**config.mk**
```make
export PLATFORM = ihp-sg13g2
export DESIGN_NAME = i2s_capture_scheduler
export DESIGN_NICKNAME = d
export VERILOG_FILES = /design/src/rtl/i2s_pkg.sv /design/src/rtl/i2s_shift_in.sv /design/src/rtl/i2s_capture_scheduler.sv
export SDC_FILE = /design/constraint.sdc
export NUM_CORES = 1
export LEC_CHECK = 0
export BUFFER_PORTS_ARGS = -buffer_cell sg13g2_buf_2
export CAP_MARGIN = 0
export CORE_AREA = 20 20 191 194
export CTS_CLUSTER_DIAMETER = 100
export DETAILED_ROUTE_END_ITERATION = 16
export DIE_AREA = 0 0 211 214
export GPL_ROUTABILITY_DRIVEN = 0
export PLACE_DENSITY = 0.61
export SLEW_MARGIN = 15
export SYNTH_ARGS = -nofsm -noshare
export SYNTH_HDL_FRONTEND = slang
export SYNTH_SLANG_ARGS = --single-unit
```
**constraint.sdc**
```tcl
create_clock -name ck -period 1.69 [get_ports ck]
set_input_delay 0.2535 -clock ck [delete_from_list [all_inputs] [get_ports ck]]
set_output_delay 0.2535 -clock ck [all_outputs]
set_load 0.01 [all_outputs]
```
**src/rtl/i2s_pkg.sv**
```systemverilog
// Shared definitions for the I2S capture scheduler: FSM state encoding, frame geometry, out_chan width helper.
// Latency: n/a (declarations only).
// Backpressure: n/a.
package i2s_pkg;

   typedef enum logic [1:0] {
      IDLE    = 2'd0,
      SYNC    = 2'd1,
      CAPTURE = 2'd2
   } state_e;

   // Plain-vector copies of the state encoding for legacy-style state registers.
   localparam logic [1:0] ST_IDLE    = 2'd0;
   localparam logic [1:0] ST_SYNC    = 2'd1;
   localparam logic [1:0] ST_CAPTURE = 2'd2;

   localparam int FRAME_BITS = 64;
   localparam int HALF_BITS  = 32;

   // out_chan carries {line index, lr}; one extra bit beyond the line index.
   function automatic int chan_w(input int channels);
      return $clog2(channels) + 1;
   endfunction

endpackage

```
**src/rtl/i2s_shift_in.sv**
```systemverilog
// MSB-first serial-to-parallel shifter for one I2S data line; new bit enters at the LSB end.
// Latency: word reflects a shifted bit the cycle after shift_en.
// Backpressure: none; shifts whenever shift_en is high.
// Ports: ck/rst_n (sync active-low), shift_en, sd (serial bit), word (parallel WIDTH-bit value).
module i2s_shift_in
   import i2s_pkg::*;
#(
   parameter int WIDTH = 16
) (
   input  logic             ck,
   input  logic             rst_n,
   input  logic             shift_en,
   input  logic             sd,
   output logic [WIDTH-1:0] word
);

   logic [WIDTH-1:0] word_q;
   logic [WIDTH-1:0] word_d;

   always_comb begin
      word_d = word_q;
      // Cast drops the oldest bit; also works for WIDTH == 1.
      if (shift_en) word_d = WIDTH'({word_q, sd});
   end

   always_ff @(posedge ck) begin
      if (!rst_n) word_q <= '0;
      else        word_q <= word_d;
   end

   assign word = word_q;

endmodule

```
**src/rtl/i2s_capture_scheduler.sv**
```systemverilog
// Captures CHANNELS I2S data lines, latches a left/right bank every half-frame, drains it round-robin on one stream.
// Latency: bank latched in cycle T is presented (line 0) in T+1; one word per cycle while out_ready is high.
// Backpressure: out_valid/out_ready; held word stays stable; a latch onto an undrained bank replaces it.
// Ports: ck, rst_n (sync active-low), en/frame_posn (bit clock strobe and frame position), sd[CHANNELS],
//        run, busy, out_valid/out_ready/out_data/out_chan; overrun/overrun_clr only when I2S_SCHED_OVERRUN_EN is defined.
module i2s_capture_scheduler
   import i2s_pkg::*;
#(
   parameter int CHANNELS = 4,
   parameter int WIDTH    = 16
) (
   input  logic                          ck,
   input  logic                          rst_n,
   input  logic                          en,
   input  logic [5:0]                    frame_posn,
   input  logic [CHANNELS-1:0]           sd,
   input  logic                          run,
   output logic                          busy,
   output logic                          out_valid,
   input  logic                          out_ready,
   output logic [WIDTH-1:0]              out_data,
   output logic [chan_w(CHANNELS)-1:0]   out_chan
`ifdef I2S_SCHED_OVERRUN_EN
   ,
   output logic                          overrun,
   input  logic                          overrun_clr
`endif
);

   localparam int IW = (CHANNELS > 1) ? $clog2(CHANNELS) : 1;
   localparam int CW = chan_w(CHANNELS);

   logic [1:0]          state_q, state_d;
   logic                busy_q;
   logic [CHANNELS-1:0] pending_q, pending_d, pend_after_hs;
   logic [IW-1:0]       ptr_q, ptr_d;
   logic [IW-1:0]       cur_q, cur_d;
   logic                bank_lr_q, bank_lr_d;
   logic [WIDTH-1:0]    bank_q [CHANNELS];
   logic [WIDTH-1:0]    bank_d [CHANNELS];
   logic [WIDTH-1:0]    sh_word [CHANNELS];
   logic [WIDTH-1:0]    sh_next [CHANNELS];
   logic                out_valid_q, out_valid_d;
   logic [WIDTH-1:0]    out_data_q, out_data_d;
   logic [CW-1:0]       out_chan_q, out_chan_d;

   logic [4:0]          slot;
   logic                data_slot;
   logic                shift_en;
   logic                latch;
   logic                hs;
   logic                repl;
   logic [IW-1:0]       sel;
   logic                found;

   assign slot      = frame_posn[4:0];
   assign data_slot = en && (slot >= 5'd1) && (slot <= 5'(WIDTH));
   assign shift_en  = (state_q == ST_CAPTURE) && data_slot;
   assign latch     = (state_q == ST_CAPTURE) && en && (slot == 5'(WIDTH));

   for (genvar gi = 0; gi < CHANNELS; gi++) begin : g_line
      i2s_shift_in #(.WIDTH(WIDTH)) u_shift (
         .ck       (ck),
         .rst_n    (rst_n),
         .shift_en (shift_en),
         .sd       (sd[gi]),
         .word     (sh_word[gi])
      );
   end

   // The bank must include the bit arriving in the latch cycle, so look one shift ahead.
   always_comb begin
      for (int i = 0; i < CHANNELS; i++) sh_next[i] = WIDTH'({sh_word[i], sd[i]});
   end

   // Capture state machine: transitions only on frame boundaries except SYNC abort.
   always_comb begin
      state_d = state_q;
      case (state_q)
         ST_IDLE:    if (run) state_d = ST_SYNC;
         ST_SYNC: begin
            if (!run)                             state_d = ST_IDLE;
            else if (en && frame_posn == 6'd0)    state_d = ST_CAPTURE;
         end
         ST_CAPTURE: if (en && frame_posn == 6'd0 && !run) state_d = ST_IDLE;
         default:    state_d = ST_IDLE;
      endcase
   end

   // Pending/pointer update, bank load and next presented word. Outputs are
   // registered, so the word for next cycle is chosen from the next-state mask.
   always_comb begin
      hs            = out_valid_q && out_ready;
      pend_after_hs = pending_q;
      ptr_d         = ptr_q;
      if (hs) begin
         pend_after_hs[cur_q] = 1'b0;
         ptr_d = (cur_q == IW'(CHANNELS - 1)) ? '0 : cur_q + IW'(1);
      end

      // A same-cycle handshake counts as delivered before judging the bank non-empty.
      repl      = latch && (|pend_after_hs);
      pending_d = pend_after_hs;
      bank_lr_d = bank_lr_q;
      for (int i = 0; i < CHANNELS; i++) bank_d[i] = bank_q[i];
      if (latch) begin
         pending_d = '1;
         ptr_d     = '0;
         bank_lr_d = frame_posn[5];
         for (int i = 0; i < CHANNELS; i++) bank_d[i] = sh_next[i];
      end

      // Lowest pending line at or above the pointer; fall back to lowest pending overall.
      sel   = '0;
      found = 1'b0;
      for (int i = CHANNELS - 1; i >= 0; i--) begin
         if (pending_d[i] && (IW'(i) >= ptr_d)) begin
            sel   = IW'(i);
            found = 1'b1;
         end
      end
      if (!found) begin
         for (int i = CHANNELS - 1; i >= 0; i--) begin
            if (pending_d[i]) sel = IW'(i);
         end
      end
      cur_d = sel;

      // Replacement drops valid for one cycle so the consumer sees the new bank restart at line 0.
      out_valid_d = (|pending_d) && !repl;
      out_data_d  = out_data_q;
      out_chan_d  = out_chan_q;
      if (out_valid_d) begin
         out_data_d = bank_d[sel];
         out_chan_d = CW'({sel, bank_lr_d});
      end
   end

   always_ff @(posedge ck) begin
      if (!rst_n) begin
         state_q     <= ST_IDLE;
         busy_q      <= 1'b0;
         pending_q   <= '0;
         ptr_q       <= '0;
         cur_q       <= '0;
         bank_lr_q   <= 1'b0;
         out_valid_q <= 1'b0;
         out_data_q  <= '0;
         out_chan_q  <= '0;
         for (int i = 0; i < CHANNELS; i++) bank_q[i] <= '0;
      end else begin
         state_q     <= state_d;
         busy_q      <= (state_d != ST_IDLE);
         pending_q   <= pending_d;
         ptr_q       <= ptr_d;
         cur_q       <= cur_d;
         bank_lr_q   <= bank_lr_d;
         out_valid_q <= out_valid_d;
         out_data_q  <= out_data_d;
         out_chan_q  <= out_chan_d;
         for (int i = 0; i < CHANNELS; i++) bank_q[i] <= bank_d[i];
      end
   end

   assign busy      = busy_q;
   assign out_valid = out_valid_q;
   assign out_data  = out_data_q;
   assign out_chan  = out_chan_q;

`ifdef I2S_SCHED_OVERRUN_EN
   logic overrun_q, overrun_d;

   // Set has priority over clear so a replacement is never lost.
   always_comb begin
      overrun_d = overrun_q;
      if (overrun_clr) overrun_d = 1'b0;
      if (repl)        overrun_d = 1'b1;
   end

   always_ff @(posedge ck) begin
      if (!rst_n) overrun_q <= 1'b0;
      else        overrun_q <= overrun_d;
   end

   assign overrun = overrun_q;
`endif

endmodule
```
**Word-level counts from Yosys, hierarchy flattened**

Memories as Yosys holds them, arrays and structs flattened.
Cells that the tools add are included.
W data, S select, Z words.

- Bits in registers: 92
- Memory bits (writable): 64
- Output and inout bits: 21
- Memories kept: 1

Memory list:

| name | words | bits a word | read ports | clocked after Yosys merged registers in | write ports | line | source |
|---|---|---|---|---|---|---|---|
| bank_q | 4 | 16 | 4 | 0 | 4 | i2s_capture_scheduler.sv:39 | `logic [WIDTH-1:0] bank_q [CHANNELS];` |

- $add $sub $neg: 1
- $lt $le $gt $ge: 8
- Eq/ne operators: 4
- Muxes and demuxes: 36
- Bitwise operators: 7
- Reductions and logical operators: 21

Operator list:

| operator | count |
|---|---|
| $mux W16 | 6 |
| $mux W64 | 1 |
| $bmux W16 S2 | 1 |
| $mux W2 | 16 |
| $logic_and A1 B1 Y1 | 14 |
| $mux W1 | 8 |
| $mux W4 | 2 |
| $reduce_or A4 Y1 | 2 |
| $logic_not A6 Y1 | 1 |
| $pmux W2 S3 | 1 |
| $eq A5 B5 Y1 const B | 1 |
| $ge A5 B1 Y1 const B | 1 |
| $le A5 B5 Y1 const B | 1 |
| $and A4 B4 Y4 | 1 |
| $eq A2 B2 Y1 const B | 2 |
| $ge A1 B2 Y1 const A | 2 |
| $not A4 Y4 | 1 |
| $or A1 B1 Y1 | 4 |
| $ge A3 B3 Y1 const B | 1 |
| $lt A2 B3 Y1 const B | 1 |
| $not A2 Y3 | 1 |
| $add A2 B1 Y2 const B | 1 |
| $demux W1 S2 | 1 |
| $eq A2 B1 Y1 const B | 1 |
| 5 further kinds | 6 |

**Logic depth before layout (Yosys ltp)**

Gate-level depths: netlist of run 1.

- Word-level depth: 21
- Gate-level depth with buffers: 10
- Depth with buffers taken out: 7

**Modules after synthesis**

A second synthesis of run 1 with hierarchy kept.

- Cell total of the unflattened synthesis: 777
- Area total of the unflattened synthesis: 14432.9 sq um

By module, submodules not included:

| module | instances | cells each | area each (sq um) | seq. area each (sq um) |
|---|---|---|---|---|
| i2s_capture_scheduler | 1 | 569 | 9091.4 | 4702.9 |
| i2s_shift_in | 4 | 52 | 1335.4 | 783.8 |

**Least setup slack after synthesis of run 1**

OpenSTA, ideal clock, no wires.

- Path type: input port to flip-flop
- From: input port frame_posn[0]
- To: register out_data_q[10] (netlist: out_data[10])
- Data arrival time: 1365 ps
- Required time: 1566 ps
- Setup slack: 201 ps
- Stages: 9
- Buffers on the path: 3
- Cells stage by stage: nor4_2 > and4_1 > buf_8 > or4_1 > buf_8 > buf_16 > mux2_1 > a221oi_1 > nor3_1

- Longest elaborated chain between the ends: 17
- Elaborated cells between the ends (all ways): 32
- Those cells by class: order compare: 3; eq/ne: 1; mux: 19; bitwise: 1; reduce/logical: 8

Ends and longest elaborated chain:

| what | line | source |
|---|---|---|
| start, declared | i2s_capture_scheduler.sv:15 | `input logic [5:0] frame_posn,` |
| $eq A5 B5 Y1 (*) | i2s_capture_scheduler.sv:59 | `assign latch = (state_q == ST_CAPTURE) && en && (slot == 5'(WIDTH));` |
| $logic_and A1 B1 Y1 (*) | i2s_capture_scheduler.sv:59 |  |
| $mux W2 | i2s_capture_scheduler.sv:106 | `if (latch) begin` |
| $ge A2 B2 Y1 | i2s_capture_scheduler.sv:117 | `if (pending_d[i] && (IW'(i) >= ptr_d)) begin` |
| $logic_and A1 B1 Y1 | i2s_capture_scheduler.sv:117 |  |
| $mux W2 (3 in series) | i2s_capture_scheduler.sv:117 |  |
| $mux W2 (4 in series) | i2s_capture_scheduler.sv:124 | `if (pending_d[i]) sel = IW'(i);` |
| $mux W2 | i2s_capture_scheduler.sv:122 | `if (!found) begin` |
| $not A2 Y3 (implied by the code) | i2s_capture_scheduler.sv:134 | `out_data_d = bank_d[sel];` |
| $bmux W16 S2 | i2s_capture_scheduler.sv:134 |  |
| $mux W16 (implied by the code) (2 in series) | i2s_capture_scheduler.sv:134 |  |
| end signal, assigned | i2s_capture_scheduler.sv:159 | `out_data_q <= out_data_d;` |
| end, declared | i2s_capture_scheduler.sv:44 | `logic [WIDTH-1:0] out_data_q, out_data_d;` |

Every way passes the cells marked *; elsewhere a longest branch is shown, timed or not. The select of a mux whose other input is x is not followed.
A chain may end at the register's enable or synchronous reset.

**Final worst setup path of run 1**

- From: register cur_q[0]
- To: register out_data_q[6] (netlist: out_data[6])

- Longest elaborated chain between the ends: 21
- Elaborated cells between the ends (all ways): 42
- Those cells by class: add/sub: 1; order compare: 5; eq/ne: 1; mux: 23; bitwise: 3; reduce/logical: 9

Ends and longest elaborated chain:

| what | line | source |
|---|---|---|
| start, declared | i2s_capture_scheduler.sv:37 | `logic [IW-1:0] cur_q, cur_d;` |
| start signal, assigned | i2s_capture_scheduler.sv:156 | `cur_q <= cur_d;` |
| $lt A2 B3 Y1 (implied by the code) / $ge A2 B1 Y1 (equally long branches) | i2s_capture_scheduler.sv:97 | `pend_after_hs[cur_q] = 1'b0;` |
| $logic_and A1 B1 Y1 (implied by the code) | i2s_capture_scheduler.sv:97 |  |
| $mux W1 (implied by the code) | i2s_capture_scheduler.sv:97 |  |
| $demux W1 S2 | i2s_capture_scheduler.sv:97 |  |
| $not A4 Y4 (no line) | n/a |  |
| $and A4 B4 Y4 (no line) | n/a |  |
| $mux W4 | i2s_capture_scheduler.sv:96 | `if (hs) begin` |
| $mux W4 | i2s_capture_scheduler.sv:106 |  |
| $mux W2 / $logic_and A1 B1 Y1 (equally long branches) | i2s_capture_scheduler.sv:117 |  |
| $mux W2 (3 in series) | i2s_capture_scheduler.sv:117 |  |
| $mux W2 (4 in series) | i2s_capture_scheduler.sv:124 |  |
| $mux W2 | i2s_capture_scheduler.sv:122 |  |
| $not A2 Y3 (implied by the code) | i2s_capture_scheduler.sv:134 |  |
| $bmux W16 S2 | i2s_capture_scheduler.sv:134 |  |
| $mux W16 (implied by the code) (2 in series) | i2s_capture_scheduler.sv:134 |  |

Parallel ways exist; a longest one is shown, timed or not. The select of a mux whose other input is x is not followed.

==> impl_metrics.env, run 1 <==
export IMPL_yosysUniqueCellTypes=34
export IMPL_worstHoldPathCells=3
export IMPL_numCtsBuffers=49
export IMPL_drive_gt1_share_pct=13.96
export IMPL_setup_viol=0
export IMPL_powerDensity_nw_per_um2=544.0
export IMPL_wire_per_inst_um=24.48
export IMPL_hold_class="in2reg"
export IMPL_rows=45
export IMPL_worstHoldStart="run"
export IMPL_via_per_inst=5.476
export IMPL_drc=0
export IMPL_worstReg2RegEnd="out_data[6]"
export IMPL_die_x_um=211
export IMPL_crit_path_end_kind="flop"
export IMPL_grt_max_degree=17
export IMPL_synth_seq_cells=156
export IMPL_setup_ws_ps=91.29
export IMPL_clock_fmax_mhz=625.5
export IMPL_synth_top_cell_by_area="dfrbpq_1"
export IMPL_htreeDepth=5
export IMPL_hold_viol_final=0
export IMPL_clk_latency_ps=370
export IMPL_avgSynthCellArea_um2=19.78
export IMPL_drv_fanout=1
export IMPL_worst_slew_pin_transition_ps=414.1
export IMPL_vdd_drop_max_mv=4.589
export IMPL_syn_to_final_growth_pct=24.55
export IMPL_clk_path_buf_depth=3
export IMPL_worst_setup_path_start_kind="flop"
export IMPL_dp_slack_ps=-11.28
export IMPL_nFillCells=1512
export IMPL_die_y_um=214
export IMPL_dr_pass1_iters=4
export IMPL_drtIter0Drc=208
export IMPL_cap_violations=0
export IMPL_fin_worst_skew_ps=3.680
export IMPL_crit_type="reg2reg"
export IMPL_reg2reg_depth=9
export IMPL_taps=0
export IMPL_cts_root_buf="buf_8"
export IMPL_fin_tns_setup_ps=0
export IMPL_initial_core_util_pct=46.62
export IMPL_synth_area_um2=13510
export IMPL_path_clk_slew_ps=30
export IMPL_hpwl_mm=18.25
export IMPL_grtUsageTotal_pct=7.257
export IMPL_grt_pass1_wl_mm=37.76
export IMPL_place_area_um2=15270
export IMPL_worst_hold_slack_ps=61.82
export IMPL_io_pins=36
export IMPL_timing_final_crit_share_pct=94.60
export IMPL_yosysWarnings=1
export IMPL_fp_dieArea_um2=45150
export IMPL_status="finished, violations left"
export IMPL_grt_antenna_before_repair=0
export IMPL_holdBufCountCts=0
export IMPL_syn_inst=683
export IMPL_drv_slew=0
export IMPL_cts_sinks=156
export IMPL_design_area_um2=16830
export IMPL_path_max_fanout=7
export IMPL_core_region_area_um2=28990
export IMPL_regToRegSetupSlack_ps=90
export IMPL_routed_wl_mm=23.67
export IMPL_nNetsFinal=980
export IMPL_ys_seq_area_share_pct=56.56
export IMPL_vias=5295
export IMPL_hold_path_end="busy"
export IMPL_netlist_top_cells_count="156 x dfrbpq_1, 111 x nand2_1, 96 x mux2_1"
export IMPL_io_buffers=35
export IMPL_synthTopCellsByArea="dfrbpq_1 57%, mux2_1 13%, nand2_1 6.0%"
export IMPL_failed_checks="max-fanout violations"
export IMPL_finalCriticalPeriod_ps=1599
export IMPL_overflow=0
export IMPL_cts_tree="built"
export IMPL_cp_required_ps=1920
export IMPL_critPathArrivalTime_ps=1830
export IMPL_slew_headroom_pct=83.49
export IMPL_synth_top_area_share_pct=56.56
export IMPL_grt_pass1_vias=5739
export IMPL_antenna_cells=0
export IMPL_synth_most_common_cell="dfrbpq_1"
export IMPL_ant_nets=0
export IMPL_yosys_most_used_dff="dfrbpq_1"
export IMPL_cellLeakagePower_nw=867.4
export IMPL_post_route_util_pct=58.06
export IMPL_r2r_start="cur_q[0]"
-- kinds of logic (layout without fill, tap and decap cells) --
logic type / after synthesis / count (layout) / synth area share, %
AO/OA/AOI/OAI: 98 / 98 / 7.168
XOR/XNOR: 4 / 4 / 0.4297
buffers and inverters: 56 / 185 / 5.036
flip-flops: 156 / 156 / 56.56
multiplexers: 108 / 108 / 14.66
other: 1 / 156 / 0.05371
AND/OR/NAND/NOR: 260 / 260 / 16.09
-- power breakdown --
| group | internal [mW] | switching [mW] | total (mW) |
|---|---|---|---|
| Clock | 2.81 | 1.23 | 4.04 |
| Combinational | 0.0210 | 0.0885 | 0.110 |
| Sequential | 5.00 | 0.000831 | 5.01 |
-- cell usage in the layout, fill, tap and decap left out, drive strengths merged --
master / instances
dfrbpq: 156
nand2b: 10
o21ai: 17
and4: 2
buf: 175
mux2: 108
and3: 1
inv: 10
xnor2: 3
or4: 1
a21o: 1
a21oi: 60
nor2: 23
a22oi: 9
nand2: 113
a221oi: 11
xor2: 1
nand3b: 1
or3: 1
or2: 2
nor2b: 2
and2: 78
nand3: 11
nand4: 4
tiehi: 156
nor4: 1
nor3: 10
-- routing by layer --
metal | wire length, um | global-route usage, %
Metal3 | 10390 | 11.35
Metal5 | 0 | 0
Metal2 | 13150 | 18.54
Metal4 | 129 | 0
-- metrics by stage --
stage	cells	power [mW]
after floorplan	838	5.117
after global placement	911	5.148
after detailed placement	911	5.150
after CTS	964	9.193
after global routing	967	9.389
final	967	9.155
-- worst max-delay path, cell delays in order, from the launching register on --
cell and delay [ps]:
dfrbpq_1 220, xor2_1 130, o21ai_1 180, a221oi_1 120, or4_1 220, buf_4 100
buf_8 100, mux2_2 150, a221oi_1 80, nor3_1 140
-- area by class of cell --
class                   count  area, um2  share of cell area [%]
clock buffers              49       1504                   8.938
inverters                   6      32.66                  0.1941
flip-flops and latches    156       7644                   45.42
multi-input cells         470       5184                   30.80
tie cells                 156       1132                   6.728
clock inverters             4      21.77                  0.1294
repair buffers            126       1310                   7.784
-- flip-flops by register name (all words and copies together) (netlist names) --
register and cells:
state_q 2, out_valid 1, bank_q 64, busy 1, g_line.u_shift.word 60, out_chan 3
cur_q 2, bank_lr_q 1, out_data 16, ptr_q 2, pending_q 4
-- repair_timing --
action / CTS / global route
gates resized for setup: 0 / 4
endpoints found under the setup margin: 0 / 36
setup buffers: 0 / 3
-- worst max-delay path by stage --
| stage | start | end | slack [ps] | depth (start not counted) |
|---|---|---|---|---|
| floorplan | frame_posn[0] | out_data[10] | 200 | 9 |
| global placement | frame_posn[0] | out_data[0] | -6 | 9 |
| detailed placement | out_ready | out_data[14] | -10 | 9 |
| CTS | cur_q[0] | out_data[6] | 50 | 8 |
| global route | state_q[1] | out_data[6] | -40 | 9 |
| finish | cur_q[0] | out_data[6] | 90 | 9 |
(Power assumes the default switching activity.)
==> inputs of run 2 (changes only) <==
--- a/config.mk
+++ b/config.mk
@@ -9,10 +9,11 @@
 export CAP_MARGIN = 0
 export CORE_AREA = 20 20 191 194
 export CTS_CLUSTER_DIAMETER = 100
+export CTS_CLUSTER_SIZE = 4
 export DETAILED_ROUTE_END_ITERATION = 16
 export DIE_AREA = 0 0 211 214
 export GPL_ROUTABILITY_DRIVEN = 0
-export PLACE_DENSITY = 0.61
+export PLACE_DENSITY = 0.64
 export SLEW_MARGIN = 15
 export SYNTH_ARGS = -nofsm -noshare
 export SYNTH_HDL_FRONTEND = slang
==> constraint.sdc (replaced) <==
create_clock -name ck -period 1.45 [get_ports ck]
set_input_delay 0.2175 -clock ck [delete_from_list [all_inputs] [get_ports ck]]
set_output_delay 0.2175 -clock ck [all_outputs]
set_load 0.01 [all_outputs]
==> run 2 against run 1 <==
The flow finishes with violations (max-fanout violations, negative setup slack). Wire length grew 2.3%. Global-route usage grew 0.084 points. Worst setup slack lost 270 ps. Critical path depth grew 2. Critical endpoint is now out_data[8].
==> impl_metrics.env, run 2 (synthesized netlist as in run 1, its figures left out) <==
export IMPL_antenna_cells=0
export IMPL_dr_pass1_iters=4
export IMPL_slew_headroom_pct=92.32
export IMPL_final_seq_area_um2=7648
export IMPL_io_pins=36
export IMPL_final_common_cell="tiehi"
export IMPL_path_buf_inv=4
export IMPL_hold_class="in2reg"
export IMPL_drv_fanout=1
export IMPL_crit_chain="buf_2, nand4_1, buf_1, and2_1, a221oi_1, or4_1, buf_8, buf_16, mux2_2, a221oi_1, nor3_1"
export IMPL_path_delay_family="simple AND/OR/NAND/NOR gates"
export IMPL_fp_dieArea_um2=45150
export IMPL_crit_path_max_incr_delay_ps=210
export IMPL_worst_setup_path_start_kind="flop"
export IMPL_largest_reg_flops=64
export IMPL_clock_fmax_mhz=615.4
export IMPL_regToRegSetupSlack_ps=-180
export IMPL_drc=0
export IMPL_cap_violations=0
export IMPL_path_common_cell="a221oi_1"
export IMPL_setup_ws_ps=-175.0
export IMPL_drtIter0Drc=219
export IMPL_via_per_inst=5.421
export IMPL_vias=5508
export IMPL_worstReg2RegEnd="out_data[8]"
export IMPL_die_x_um=211
export IMPL_taps=0
export IMPL_htreeDepth=5
export IMPL_overflow=0
export IMPL_hpwl_mm=18.55
export IMPL_io_buffers=35
export IMPL_vdd_drop_max_mv=8.881
export IMPL_failed_checks="max-fanout violations, negative setup slack"
export IMPL_path_max_fanout=7
export IMPL_grtUsageTotal_pct=7.341
export IMPL_wire_per_inst_um=23.84
export IMPL_layout_common_cells="156 x tiehi, 153 x dfrbpq_1, 109 x nand2_1"
export IMPL_grt_max_degree=17
export IMPL_core_region_area_um2=28990
export IMPL_cts_tree="built"
export IMPL_drv_slew=0
export IMPL_cp_endpoint="out_data[8]"
export IMPL_rsz0062_at_grt="yes"
export IMPL_routed_wl_mm=24.22
export IMPL_ant_nets=0
export IMPL_status="finished, violations left"
export IMPL_cellLeakagePower_nw=846.4
export IMPL_cts_root_buf="buf_8"
export IMPL_timing_final_crit_share_pct=112.1
export IMPL_critPathSlowestCell="dfrbpq_2"
export IMPL_r2r_start="cur_q[0]"
export IMPL_worst_slew_pin_transition_ps=192.7
export IMPL_drive_gt1_share_pct=16.14
export IMPL_crit_start="cur_q[0]"
export IMPL_reg2reg_depth=11
export IMPL_post_route_util_pct=60.08
export IMPL_worst_path_stages=11
export IMPL_nNetsFinal=1029
export IMPL_die_y_um=214
export IMPL_numCtsBuffers=49
export IMPL_initial_core_util_pct=46.62
export IMPL_rows=45
export IMPL_clk_latency_ps=380
export IMPL_nFillCells=1443
export IMPL_grt_antenna_before_repair=0
export IMPL_critPathArrivalTime_ps=1880
export IMPL_finalCriticalPeriod_ps=1625
export IMPL_powerDensity_nw_per_um2=612.3
export IMPL_grt_pass1_vias=5815
export IMPL_setup_viol=17
export IMPL_syn_to_final_growth_pct=28.88
export IMPL_hold_viol_final=0
export IMPL_clk_path_buf_depth=3
export IMPL_crit_path_end_kind="flop"
export IMPL_fin_worst_skew_ps=21.71
export IMPL_place_inst=945
export IMPL_crit_type="reg2reg"
export IMPL_finalNonFillerCells=1016
export IMPL_grt_pass1_wl_mm=38.42
export IMPL_total_power_mw=10.66
export IMPL_path_clk_slew_ps=30
export IMPL_cts_sinks=156
export IMPL_multi_input_area_um2=5220
export IMPL_largest_register="bank_q"
export IMPL_cp_required_ps=1710
[run 2: cell types whose count changed in the layout (fill, tap and decap cells not counted), moves of 4 or more]
| cell | change |
|---|---|
| buf_1 | +30 |
| buf_8 | +12 |
| buf_2 | +5 |
| nor2_1 | -4 |
| nor2_2 | +4 |
[run 2: how the worst min path moves through the flow]
stage	startpoint	to	depth (start not counted)
finish	sd[1]	bank_q[1][0]	3
detailed placement	bank_q[0][15]	bank_q[0][15]	2
CTS	run	state_q[0]	2
global route	rst_n	bank_q[0][13]	2
floorplan	g_line[1].u_shift.word[14]	bank_q[1][15]	2
global placement	out_chan[2]	out_chan[2]	2
[run 2: metal layers]
metal,GRT usage [%],wire length [um],up-vias
Metal4,0.05968,424,2
Metal1,-,-,2975
Metal5,0,1,-
Metal3,11.08,10060,70
Metal2,19.23,13740,2461
[run 2: cell type report]
class                   instances  area share, %
repair buffers                175          10.66
tie cells                     156          6.501
clock inverters                 4         0.1250
clock buffers                  49          8.637
flip-flops and latches        156          43.92
inverters                       6         0.1875
multi-input cells             470          29.97
[run 2: repair_timing]
item	4_1_cts	5_1_grt
setup buffers	11	9
gates cloned	0	0
gates resized for setup	17	25
pin swaps	16	21
hold buffers	0	1
setup endpoints to repair	21	61
hold endpoints to repair	0	3
[run 2: stage by stage]
stage          hold slack, ps  setup slack [ps]  area [um2]  TNS [ps]
5_1_grt                 6.689            -237.1       17410     -3686
4_1_cts                 4.432            -108.6       17200     -1448
2_1_floorplan           273.1            0.3820       14640         0
3_3_place_gp            287.0            -160.2       15510     -4897
3_5_place_dp            293.4            -232.6       15510     -7074
6_report                40.32            -175.0       17410     -1860
[run 2: power by group]
| group | internal (mW) | switching, mW |
|---|---|---|
| Combinational | 0.0301 | 0.105 |
| Sequential | 5.83 | 0.00119 |
| Clock | 3.28 | 1.42 |
| Total | 9.14 | 1.52 |
[run 2: worst reg2reg max path, stage by stage, from the launching register on]
cell      delay (ps)
dfrbpq_2         210
buf_2             90
nand4_1          160
buf_1            120
and2_1            80
a221oi_1          90
or4_1            160
buf_8            110
buf_16            70
mux2_2           170
a221oi_1         170
nor3_1            80
==> inputs of run 3 (changes only) <==
--- a/config.mk
+++ b/config.mk
@@ -7,13 +7,13 @@
 export LEC_CHECK = 0
 export BUFFER_PORTS_ARGS = -buffer_cell sg13g2_buf_2
 export CAP_MARGIN = 0
-export CORE_AREA = 20 20 191 194
+export CORE_AREA = 20 20 205 208
 export CTS_CLUSTER_DIAMETER = 100
 export CTS_CLUSTER_SIZE = 4
 export DETAILED_ROUTE_END_ITERATION = 16
-export DIE_AREA = 0 0 211 214
+export DIE_AREA = 0 0 225 228
 export GPL_ROUTABILITY_DRIVEN = 0
-export PLACE_DENSITY = 0.64
+export PLACE_DENSITY = 0.56
 export SLEW_MARGIN = 15
 export SYNTH_ARGS = -nofsm -noshare
 export SYNTH_HDL_FRONTEND = slang
==> run 3 against run 2 <==
The run still ends with max-fanout violations, negative setup slack unresolved. Maximum frequency up 5.9%. First-iteration DRC count decreased by 42%. Total power grew 0.39%. Global-route usage fell by 1.0 points. Die area grew 14%. Flip-flop and latch count unchanged. Highest routed layer is now Metal4.
==> impl_metrics.env, run 3 (synthesized netlist as in run 1, its figures left out) <==
export IMPL_drv_fanout=1
export IMPL_layout_common_cells="156 x tiehi, 153 x dfrbpq_1, 110 x nand2_1"
export IMPL_design_area_um2=17290
export IMPL_grt_pass1_wl_mm=37.46
export IMPL_cap_violations=0
export IMPL_cts_sinks=156
export IMPL_nNetsFinal=1026
export IMPL_total_power_mw=10.70
export IMPL_powerDensity_nw_per_um2=618.9
export IMPL_hold_class="in2reg"
export IMPL_taps=0
export IMPL_wl_metal3_mm=10.37
export IMPL_die_y_um=228
export IMPL_cts_root_buf="buf_8"
export IMPL_cellLeakagePower_nw=1163
export IMPL_critPathSlowestCell="dfrbpq_2"
export IMPL_crit_path_max_incr_delay_ps=200
export IMPL_path_max_fanout=6
export IMPL_initial_core_util_pct=39.48
export IMPL_cts_tree="built"
export IMPL_rsz0062_at_grt="yes"
export IMPL_nFillCells=1941
export IMPL_overflow=0
export IMPL_htreeDepth=5
export IMPL_critPathArrivalTime_ps=1780
export IMPL_drv_slew=0
export IMPL_fin_worst_skew_ps=3.453
export IMPL_wl_metal4_um=168
export IMPL_drt_metal2_wl_mm=13.21
export IMPL_worst_slew_pin_transition_ps=201.5
export IMPL_setup_ws_ps=-84.36
export IMPL_crit_chain="buf_1, nand4_1, and2_1, a221oi_1, or4_1, buf_4, buf_2, mux2_1, a221oi_1, nor3_1"
export IMPL_syn_to_final_growth_pct=28.00
export IMPL_setup_viol=16
export IMPL_core_region_area_um2=34230
export IMPL_dr_max_layer_used="Metal4"
export IMPL_drive_gt1_share_pct=15.89
export IMPL_clk_latency_ps=370
export IMPL_ant_nets=0
export IMPL_grt_max_degree=17
export IMPL_rows=49
export IMPL_wire_per_inst_um=23.44
export IMPL_fp_dieArea_um2=51300
export IMPL_hpwl_mm=17.79
export IMPL_failed_checks="max-fanout violations, negative setup slack"
export IMPL_place_area_um2=15540
export IMPL_vdd_drop_max_mv=13.15
export IMPL_antenna_cells=0
export IMPL_cp_required_ps=1700
export IMPL_hold_viol_final=0
export IMPL_clock_fmax_mhz=651.7
export IMPL_numCtsBuffers=49
export IMPL_finalNonFillerCells=1013
export IMPL_finalCriticalPeriod_ps=1534
export IMPL_timing_final_crit_share_pct=105.8
export IMPL_final_common_cell="tiehi"
export IMPL_place_inst=949
export IMPL_drc=0
export IMPL_path_clk_slew_ps=30
export IMPL_largest_register="bank_q"
export IMPL_grt_antenna_before_repair=0
export IMPL_post_route_util_pct=50.53
export IMPL_vias=5273
export IMPL_via_per_inst=5.205
export IMPL_path_buf_inv=3
export IMPL_largest_reg_flops=64
export IMPL_dr_pass1_iters=4
export IMPL_clk_path_buf_depth=3
export IMPL_io_pins=36
export IMPL_dp_slack_ps=-224.9
export IMPL_path_delay_family="simple AND/OR/NAND/NOR gates"
export IMPL_worst_setup_path_start_kind="flop"
export IMPL_routed_wl_mm=23.75
export IMPL_crit_path_end_kind="flop"
export IMPL_grtUsageTotal_pct=6.338
export IMPL_path_common_cell="a221oi_1"
export IMPL_slew_headroom_pct=91.96
export IMPL_io_buffers=35
export IMPL_die_x_um=225
export IMPL_status="finished, violations left"
export IMPL_grt_pass1_vias=5674
export IMPL_crit_type="reg2reg"
export IMPL_drtIter0Drc=128
==> run 3: cell count changes in the layout (fill, tap and decap cells not counted), moves of 4 or more <==
cell    delta
nor2_1     +4
buf_1      -9
buf_4      +5
buf_2      +8
buf_8      -7
nor2_2     -4
==> run 3: worst paths after layout <==
check	depth (start not counted)	from	end	slack (ps)
worst min-delay path	3	sd[1]	bank_q[1][0]	40
worst max-delay path	10	cur_q[0]	out_data[11]	-80
worst min register to register	2	g_line[3].u_shift.word[14]	bank_q[3][15]	290
worst max register to register	10	cur_q[0]	out_data[11]	-80
==> run 3: stage by stage <==
step,hold WS (ps),TNS [ps]
floorplan,273.1,0
global placement,285.5,-4326
detailed placement,286.9,-7351
CTS,23.35,-651.4
global route,30.26,-2406
finish,39.16,-753.1
==> run 3: what timing repair did <==
item	4_1_cts	5_1_grt
setup buffers	7	3
gates resized for setup	16	11
pin swaps	28	10
hold endpoints to repair	2	0
hold buffers	1	0
setup endpoints to repair	21	40
==> run 3: tightest hold or removal path: cells and delay by family <==
family / cells / cell delay, ps
AND/OR/NAND/NOR: 1 / 30
AO/OA/AOI/OAI: 1 / 50
buffers and inverters: 1 / 60
==> run 3: metal layers <==
layer   vias to the layer above  global-route usage (%)
Metal1                     2966                       -
Metal3                       26                   10.03
Metal5                        -                       0
Metal2                     2281                   16.02
Metal4                        0                       0
==> run 3: final cells by class <==
class                   count  area (um2)  share of cell area [%]
tie cells                 156        1132                   6.546
repair buffers            172        1771                   10.24
clock inverters             4       21.77                  0.1259
inverters                   6       32.66                  0.1888
multi-input cells         470        5186                   29.98
clock buffers              49        1504                   8.697
flip-flops and latches    156        7648                   44.22
==> run 3: power by group <==
| part | internal (mW) | switching (mW) |
|---|---|---|
| logic | 0.0333 | 0.104 |
| clock network | 3.28 | 1.46 |
| registers | 5.83 | 0.000588 |
| total | 9.14 | 1.56 |
